File: config.mk
export PLATFORM = asap7
export DESIGN_NAME = life_gen_scheduler_flat
export DESIGN_NICKNAME = d
export VERILOG_FILES = /design/src/rtl/life_gen_scheduler_pkg.sv /design/src/rtl/life_gen_scheduler_if.sv /design/src/rtl/life_gen_scheduler_frame_div.sv /design/src/rtl/life_gen_scheduler.sv /design/src/flat_wrapper.sv
export SDC_FILE = /design/constraint.sdc
export NUM_CORES = 1
export LEC_CHECK = 0
export BUFFER_PORTS_ARGS = -buffer_cell BUFx3_ASAP7_75t_R
export CORE_MARGIN = 1
export CORE_UTILIZATION = 56
export CORNER = TC
export CTS_BUF_LIST = BUFx4_ASAP7_75t_R BUFx8_ASAP7_75t_R
export DETAILED_ROUTE_END_ITERATION = 7
export PLACE_DENSITY = 0.77
export SLEW_MARGIN = 20
export SYNTH_ARGS = -nofsm -noshare
export SYNTH_HDL_FRONTEND = slang
export SYNTH_SLANG_ARGS = --single-unit
export TNS_END_PERCENT = 5
File: constraint.sdc
# times in ps, capacitances in fF
create_clock -name clk -period 275 [get_ports clk]
set_input_delay 82.5 -clock clk [delete_from_list [all_inputs] [get_ports clk]]
set_output_delay 82.5 -clock clk [all_outputs]
set_load 5 [all_outputs]
File: src/rtl/life_gen_scheduler_pkg.sv
// Shared types and sizing for the Game-of-Life generation scheduler.
package life_pkg;

  localparam int unsigned LIFE_ADDR_W = 6;
  localparam int unsigned CELLS       = 2 ** LIFE_ADDR_W;

  typedef enum logic [1:0] {
    IDLE = 2'd0,
    COPY = 2'd1,
    EVAL = 2'd2
  } phase_t;

endpackage

File: src/rtl/life_gen_scheduler_if.sv
// Control bundle between the video timing side (master) and the
// generation scheduler (slave).
interface life_gen_scheduler_if #(
  parameter int unsigned ADDR_W = 6
);
  import life_pkg::*;

  logic              vblank_start;
  logic              run;
  logic              step;
  phase_t            phase;
  logic [ADDR_W-1:0] cell_addr;
  logic              copy_we;
  logic [ADDR_W-1:0] wb_addr;
  logic              eval_we;
  logic              display_sel;
  logic              gen_done;
  logic              overrun;

  modport master (
    output vblank_start, run, step,
    input  phase, cell_addr, copy_we, wb_addr, eval_we,
           display_sel, gen_done, overrun
  );

  modport slave (
    input  vblank_start, run, step,
    output phase, cell_addr, copy_we, wb_addr, eval_we,
           display_sel, gen_done, overrun
  );

endinterface

File: src/rtl/life_gen_scheduler_frame_div.sv
// Frame divider: counts enabled ticks and fires on the FRAME_DIV-th one.
module life_frame_div #(
  parameter int unsigned FRAME_DIV = 4
) (
  input  logic clk,
  input  logic reset,
  input  logic tick,
  input  logic enable,
  input  logic clear,
  output logic fire
);

  logic [7:0] count;

  assign fire = tick && enable && (count == 8'(FRAME_DIV - 1));

  // Tick counter; clear dominates, wraps to zero on fire.
  always_ff @(posedge clk or posedge reset) begin
    if (reset) begin
      count <= '0;
    end else if (clear) begin
      count <= '0;
    end else if (tick && enable) begin
      count <= fire ? '0 : count + 8'd1;
    end
  end

endmodule

File: src/rtl/life_gen_scheduler.sv
// Generation scheduler: on an accepted vblank trigger, sweeps the board once
// copying curr->prev, then once evaluating cells with a one-cycle writeback lag.
// Optional feature macro: LIFE_SINGLE_STEP_EN (single-step while paused).
module life_gen_scheduler
  import life_pkg::*;
#(
  parameter int unsigned FRAME_DIV = 4,
  parameter int unsigned ADDR_W    = LIFE_ADDR_W
) (
  input logic                 clk,
  input logic                 reset,
  life_gen_scheduler_if.slave bus
);

  // ST_TAIL is the final EVAL cycle that only retires the last writeback.
  typedef enum logic [1:0] {
    ST_IDLE,
    ST_COPY,
    ST_EVAL,
    ST_TAIL
  } state_t;

  localparam logic [ADDR_W-1:0] LAST_ADDR = '1;

  state_t            state;
  phase_t            phase_q;
  logic [ADDR_W-1:0] cell_addr_q;
  logic [ADDR_W-1:0] wb_addr_q;
  logic              copy_we_q;
  logic              eval_we_q;
  logic              display_sel_q;
  logic              gen_done_q;
  logic              overrun_q;

  logic accept;
  logic fire;
  logic trig;

  assign accept = bus.vblank_start && (state == ST_IDLE);

  life_frame_div #(
    .FRAME_DIV(FRAME_DIV)
  ) u_frame_div (
    .clk   (clk),
    .reset (reset),
    .tick  (accept),
    .enable(bus.run),
    .clear (!bus.run),
    .fire  (fire)
  );

`ifdef LIFE_SINGLE_STEP_EN
  logic step_pending;

  assign trig = accept && (fire || step_pending);

  // Latch a step request while paused; consumed by the next accepted trigger.
  always_ff @(posedge clk or posedge reset) begin
    if (reset) begin
      step_pending <= 1'b0;
    end else if (trig) begin
      step_pending <= 1'b0;
    end else if (bus.step && !bus.run) begin
      step_pending <= 1'b1;
    end
  end
`else
  assign trig = accept && fire;
`endif

  // Sequencer FSM with all outputs registered.
  always_ff @(posedge clk or posedge reset) begin
    if (reset) begin
      state         <= ST_IDLE;
      phase_q       <= IDLE;
      cell_addr_q   <= '0;
      wb_addr_q     <= '0;
      copy_we_q     <= 1'b0;
      eval_we_q     <= 1'b0;
      display_sel_q <= 1'b0;
      gen_done_q    <= 1'b0;
      overrun_q     <= 1'b0;
    end else begin
      gen_done_q <= 1'b0;
      if (bus.vblank_start && (state != ST_IDLE)) begin
        overrun_q <= 1'b1;
      end
      unique case (state)
        ST_IDLE: begin
          if (trig) begin
            state       <= ST_COPY;
            phase_q     <= COPY;
            cell_addr_q <= '0;
            copy_we_q   <= 1'b1;
          end
        end
        ST_COPY: begin
          cell_addr_q <= cell_addr_q + ADDR_W'(1);
          if (cell_addr_q == LAST_ADDR) begin
            state         <= ST_EVAL;
            phase_q       <= EVAL;
            copy_we_q     <= 1'b0;
            display_sel_q <= 1'b1;
          end
        end
        ST_EVAL: begin
          cell_addr_q <= cell_addr_q + ADDR_W'(1);
          wb_addr_q   <= cell_addr_q;
          eval_we_q   <= 1'b1;
          if (cell_addr_q == LAST_ADDR) begin
            state <= ST_TAIL;
          end
        end
        ST_TAIL: begin
          state         <= ST_IDLE;
          phase_q       <= IDLE;
          wb_addr_q     <= '0;
          eval_we_q     <= 1'b0;
          display_sel_q <= 1'b0;
          gen_done_q    <= 1'b1;
        end
        default: state <= ST_IDLE;
      endcase
    end
  end

  assign bus.phase       = phase_q;
  assign bus.cell_addr   = cell_addr_q;
  assign bus.wb_addr     = wb_addr_q;
  assign bus.copy_we     = copy_we_q;
  assign bus.eval_we     = eval_we_q;
  assign bus.display_sel = display_sel_q;
  assign bus.gen_done    = gen_done_q;
  assign bus.overrun     = overrun_q;

endmodule

File: src/flat_wrapper.sv
// flat-port wrapper written by rule: the top's interface ports become plain ports
module life_gen_scheduler_flat import life_pkg::*;
#(
  parameter int unsigned FRAME_DIV = 4,
  parameter int unsigned ADDR_W    = LIFE_ADDR_W
)
  (clk, reset, bus_vblank_start, bus_run, bus_step, bus_phase, bus_cell_addr, bus_copy_we, bus_wb_addr, bus_eval_we, bus_display_sel, bus_gen_done, bus_overrun);
  life_gen_scheduler_if #(.ADDR_W(ADDR_W)) bus_i ();
  input logic clk;
  input logic reset;
  input wire logic [$bits(bus_i.vblank_start)-1:0] bus_vblank_start;
  input wire logic [$bits(bus_i.run)-1:0] bus_run;
  input wire logic [$bits(bus_i.step)-1:0] bus_step;
  output wire logic [$bits(bus_i.phase)-1:0] bus_phase;
  output wire logic [$bits(bus_i.cell_addr)-1:0] bus_cell_addr;
  output wire logic [$bits(bus_i.copy_we)-1:0] bus_copy_we;
  output wire logic [$bits(bus_i.wb_addr)-1:0] bus_wb_addr;
  output wire logic [$bits(bus_i.eval_we)-1:0] bus_eval_we;
  output wire logic [$bits(bus_i.display_sel)-1:0] bus_display_sel;
  output wire logic [$bits(bus_i.gen_done)-1:0] bus_gen_done;
  output wire logic [$bits(bus_i.overrun)-1:0] bus_overrun;
  assign bus_i.vblank_start = bus_vblank_start;
  assign bus_i.run = bus_run;
  assign bus_i.step = bus_step;
  assign bus_phase = bus_i.phase;
  assign bus_cell_addr = bus_i.cell_addr;
  assign bus_copy_we = bus_i.copy_we;
  assign bus_wb_addr = bus_i.wb_addr;
  assign bus_eval_we = bus_i.eval_we;
  assign bus_display_sel = bus_i.display_sel;
  assign bus_gen_done = bus_i.gen_done;
  assign bus_overrun = bus_i.overrun;
  life_gen_scheduler #(.FRAME_DIV(FRAME_DIV), .ADDR_W(ADDR_W)) u_core (.clk(clk), .reset(reset), .bus(bus_i));
endmodule
### Yosys cells after proc, flatten, opt, wreduce, memory -nomap -nowiden

Index checks and enable logic that the tools add are counted.

* add/subtract/negate cells: 2
* equality and inequality tests: 9
* reduce and logical (&&, ||, !) cells: 18
* multiplexer cells: 18

Operator list (count)
* 2-to-1 mux 8 bit: 3
* one-hot mux 6 bit (2 select lines): 2
* nonzero test 2 bit: 5
* AND reduction 3 bit: 3
* adder 8 x 1 -> 8 bit (second input constant): 1
* == test 8 x 2 -> 1 bit (second input constant): 1
* inequality test 2 x 1 -> 1 bit (second input constant): 4
* one-hot mux 2 bit (4 select lines): 1
* adder 6 x 1 -> 6 bit (second input constant): 1
* == test 6 bit (second input constant): 1
* 2-to-1 mux 2 bit: 3
* 2-to-1 mux 6 bit: 1
* one-hot mux 1 bit (2 select lines): 3
* one-hot mux 2 bit (3 select lines): 1
* logical AND 1 bit: 5
* == test 2 bit (second input constant): 2
* 2-to-1 mux 1 bit: 4
* AND reduction 2 bit: 2
* nonzero test 3 bit: 1
* == test 2 x 1 -> 1 bit (second input constant): 1
* zero test 2 bit: 1
* OR reduction 2 bit: 1

* register bits: 29
* output and inout port bits: 19
* logic and storage cells: 57

### Longest topological paths before layout

* depth after elaboration: 7
* depth in mapped cells: 5
* depth with buffers taken out: 4

### Modules after synthesis

From an unflattened synthesis, not the netlist that was laid out.

* cell total of the unflattened synthesis: 143
* area, all modules: 21.331 µm²

Modules (own cells, without submodules)
* life_gen_scheduler: area each 14.857 µm², instances 1, cells an instance 101, sequential area each 7.961 µm²
* life_frame_div: area each 6.474 µm², instances 1, cells an instance 42, sequential area each 3.033 µm²

### Worst setup path before layout

OpenSTA, ideal clock, no wires.

* path type: flip-flop to flip-flop
* start point: register u_core.u_frame_div.count[0]
* end point: register u_core.u_frame_div.count[6]
* cell stages (with the launch flop): 5
* clock period less this slack: 249.3 ps
* library setup time: 18.8 ps
* required time: 256.2 ps
* setup slack: 25.7 ps
* arrival time: 230.5 ps
* cells stage by stage: DFFASRHQNx1 -> OR3x1 -> OR5x1 -> XOR2x2 -> AND2x2

* longest elaborated chain between the ends: 5

RTL lines
* from (decl): line life_gen_scheduler_frame_div.sv:13 `logic [7:0] count;`
* from (signal assigned): line life_gen_scheduler_frame_div.sv:24 `count <= fire ? '0 : count + 8'd1;`
* branches (longest 2 deep; another with adder 8 x 1 -> 8 bit)
* 2-to-1 mux 8 bit *: line life_gen_scheduler_frame_div.sv:24
* 2-to-1 mux 8 bit *: line life_gen_scheduler_frame_div.sv:23 `end else if (tick && enable) begin`
* 2-to-1 mux 8 bit *: line life_gen_scheduler_frame_div.sv:21 `end else if (clear) begin`

Mark *: on every way between the ends. The select of a mux whose other input is x is not followed.
A chain may end at the register's enable or synchronous reset.

### Worst setup path after layout

* start point: register u_core.cell_addr_q[2] (netlist: u_core.bus.cell_addr[2])
* end point: output port bus_cell_addr[2]

RTL lines
* from (decl): line life_gen_scheduler.sv:27 `logic [ADDR_W-1:0] cell_addr_q;`
* from (signal assigned): line life_gen_scheduler.sv:98 `cell_addr_q <= cell_addr_q + ADDR_W'(1);`
* from (signal assigned): line life_gen_scheduler.sv:107 `cell_addr_q <= cell_addr_q + ADDR_W'(1);`
* to (decl): line flat_wrapper.sv:15 `output wire logic [$bits(bus_i.cell_addr)-1:0] bus_cell_addr;`

No word-level cell between the ends.

==> results_dict.tcl <==
set metrics [dict create \
    status "finished clean" \
    start_util_pct 58.2 \
    r2r_setup_slack_ps 25 \
    wirelength_um 347 \
    layout_min_cycle_time_ps 268 \
    ios 24 \
    hpwl_um 259 \
    cts.repair.resized 0 \
    max_cap_viol_count 0 \
    area_growth_pct 27.0 \
    synth_fa_ha_area_share_pct 0 \
    grt_pass1_wl_um 588 \
    worstMarginPinSlew_ps 88.9 \
    r2r-end "u_core.u_frame_div.count[6]" \
    htreeDepth 2 \
    placedCellCount 235 \
    tns_ps 0 \
    power_density_mw_per_mm2 6610 \
    start_kind "flip-flop" \
    yosys.area_share.simple_pct 21.4 \
    synth_xor_area_share_pct 3.97 \
    synth-compound-area-share_pct 14.8 \
    setup_viol 0 \
    finalHoldViolCount 0 \
    fp.dieW_um 8.11 \
    synth_comb_area_leader "simple AND/OR/NAND/NOR gates" \
    grt_max_degree 30 \
    synth_area_leader_cell "DFFASRHQNx1" \
    vdd_ir_drop_max_v 0.00286 \
    grt_pass1_vias 1306 \
    yosysMostFrequentCell "DFFASRHQNx1" \
    worstHoldEndpoint "u_core.u_frame_div.count[1]" \
    cts_tree "built" \
    worstSetupEndpointType "output port" \
    detail-route-antenna-nets 0 \
    rows 22 \
    reg2regPathDepth 4 \
    synth_area_um2 20.9 \
    cts_buffers 5 \
    synth_cell_type_count 29 \
    final_area_um2 26.6 \
    drc 0 \
    layoutNonFillerInstCount 244 \
    drv_slew 0 \
    core_area_um2 35.9 \
    worstHoldStart "bus_run" \
    wl_per_cell_um 1.42 \
    layout-drive-gt1-share_pct 31.0 \
    power_mw 0.176 \
    gp_congestion 0.516 \
    pre_cts_ws_ps 23.7 \
    hold_buffers 0 \
    die_h_um 8.11 \
    holdWs_ps 52.0 \
    worst_ep_required_time_ps 193 \
    fmax_mhz 3730 \
    gr-total-overflow 0 \
    via_count 1408 \
    portBuffers 22 \
    rr_startpoint "u_core.state[1]" \
    hold_path_depth 2 \
    slowest_stage "DFFASRHQNx1" \
    yosys.area.top_type_share_pct 52.5 \
    cts_root_buffer "BUFx4" \
    dieArea_um2 65.8 \
    synth-seq-cells 29 \
    yosys_warnings 1 \
    cp.buffers_inverters 3 \
    dpl-instance-area_um2 25.6 \
    clk_latency_ps 54 \
    crit_chain "BUFx3 -> INVx1 -> BUFx3" \
    cts.sinks 29 \
    cp_slowest_stage_delay_ps 63 \
    fin_ws_ps 7.07 \
    rsz0062_at_grt "no" \
    synthFlopType "DFFASRHQNx1" \
    timing.final.crit_share_pct 97.4 \
    nets 205 \
    netlist_top_cells_count "DFFASRHQNx1, INVx1, AO21x1" \
    cpMostUsedCell "BUFx3" \
    syn_inst 138 \
    postCtsSetupBuffers 0 \
    cp_max_fo 5 \
    path_clk_slew_ps 19 \
    crit_family "buffers and inverters" \
    clockBufferDepth 2 \
    ys_seq_area_share_pct 52.5 \
    avgViaCountPerCell 5.77 \
    insertedDiodeCount 0 \
    dr.pass1.iters 2 \
    crit_arrival_ps 185 \
    track_usage_pct 7.07 \
    fin_util_pct 74.0 \
    synthTopCellsByArea "DFFASRHQNx1, INVx1, AO21x1, AND3x1, OAI21x1" \
    syn_area_per_cell_um2 0.152 \
    setup.worst_path.class "flip-flop to output port" \
    synthArstFlopShare_pct 100 \
    relSlewSlack_pct 72.2 \
    hp-class "input port to flip-flop" \
    drt-initial-drc-count 40 \
    cellLeakagePower_nw 23.5 \
    clock_skew_ps 3.23 \
]
power by group:
group	leakage, nW	switching (mW)	internal (mW)
clock	0.955	0.0401	0.0512
sequential	4.56	0.0000000000000000830	0.0768
combinational	17.9	0.00635	0.00117
total	23.5	0.0464	0.129
worst max path at each step:
stage	startpoint	end	slack (ps)	cells past startpoint
3_5_place_dp	bus_vblank_start	u_core.u_frame_div.count[6]	24	5
2_1_floorplan	u_core.u_frame_div.count[0]	u_core.u_frame_div.count[6]	26	4
6_report	u_core.bus.cell_addr[2]	bus_cell_addr[2]	7	3
4_1_cts	u_core.bus.cell_addr[4]	bus_cell_addr[4]	4	2
3_3_place_gp	bus_vblank_start	u_core.u_frame_div.count[6]	25	5
5_1_grt	u_core.bus.cell_addr[0]	bus_cell_addr[0]	0.8	2
cells in the final DEF, fill, tap and decap left out, drive strengths merged, types with 2 or more instances in the layout:
cell       instances
BUF               39
DFFASRHQN         29
TIEHI             29
INV               24
AO21              10
AND3              10
AND2               7
NAND2              7
OR3                6
OAI21              6
OA21               5
NOR2               4
XOR2               3
AND4               3
OA211              3
OR2                2
OR4                2
XNOR2              2
OR5                2
AO32               2
registers in the layout, summed over array words and instances (netlist names):
name	count
u_core.bus.copy_we	1
u_core.bus.eval_we	1
u_core.bus.overrun	1
u_core.bus.gen_done	1
u_core.bus.wb_addr	6
u_core.u_frame_div.count	8
u_core.bus.cell_addr	6
u_core.bus.display_sel	1
u_core.bus.phase	2
u_core.state	2
worst reg2reg max path: stages, from the launching register on:
cell and delay [ps]:
DFFASRHQNx1 94, NAND3x2 19, OR5x1 62, XOR2x2 41
AND2x2 19
routing by layer:
metal / track usage (%) / part of all wire (%) / wire length [um] / vias up
M3: 12.9 / 49 / 170 / 85
M2: 16.7 / 40 / 139 / 762
M5: 2.62 / 3.2 / 11 / 0
M7: 0 / 0 / 0 / -
M6: 0 / 0 / 0 / 0
M1: - / - / - / 544
M4: 2.81 / 7.5 / 26 / 17
final cells by class:
class / count / area [um^2]
multi-input combinational: 79 / 8.40
timing repair buffer: 32 / 2.80
inverter: 24 / 1.05
sequential: 29 / 11.0
tap: 44 / 1.28
fill: 217 / 9.35
tie: 29 / 1.27
clock buffer: 7 / 0.787
cell families after synthesis:
| kind of cell | count (synthesis) |
|---|---|
| compound gates | 29 |
| xor+xnor | 5 |
| buf+inv | 29 |
| flops | 29 |
| other cells | 1 |
| simple gates | 45 |
No activity file was read; power rests on OpenSTA's default activity.
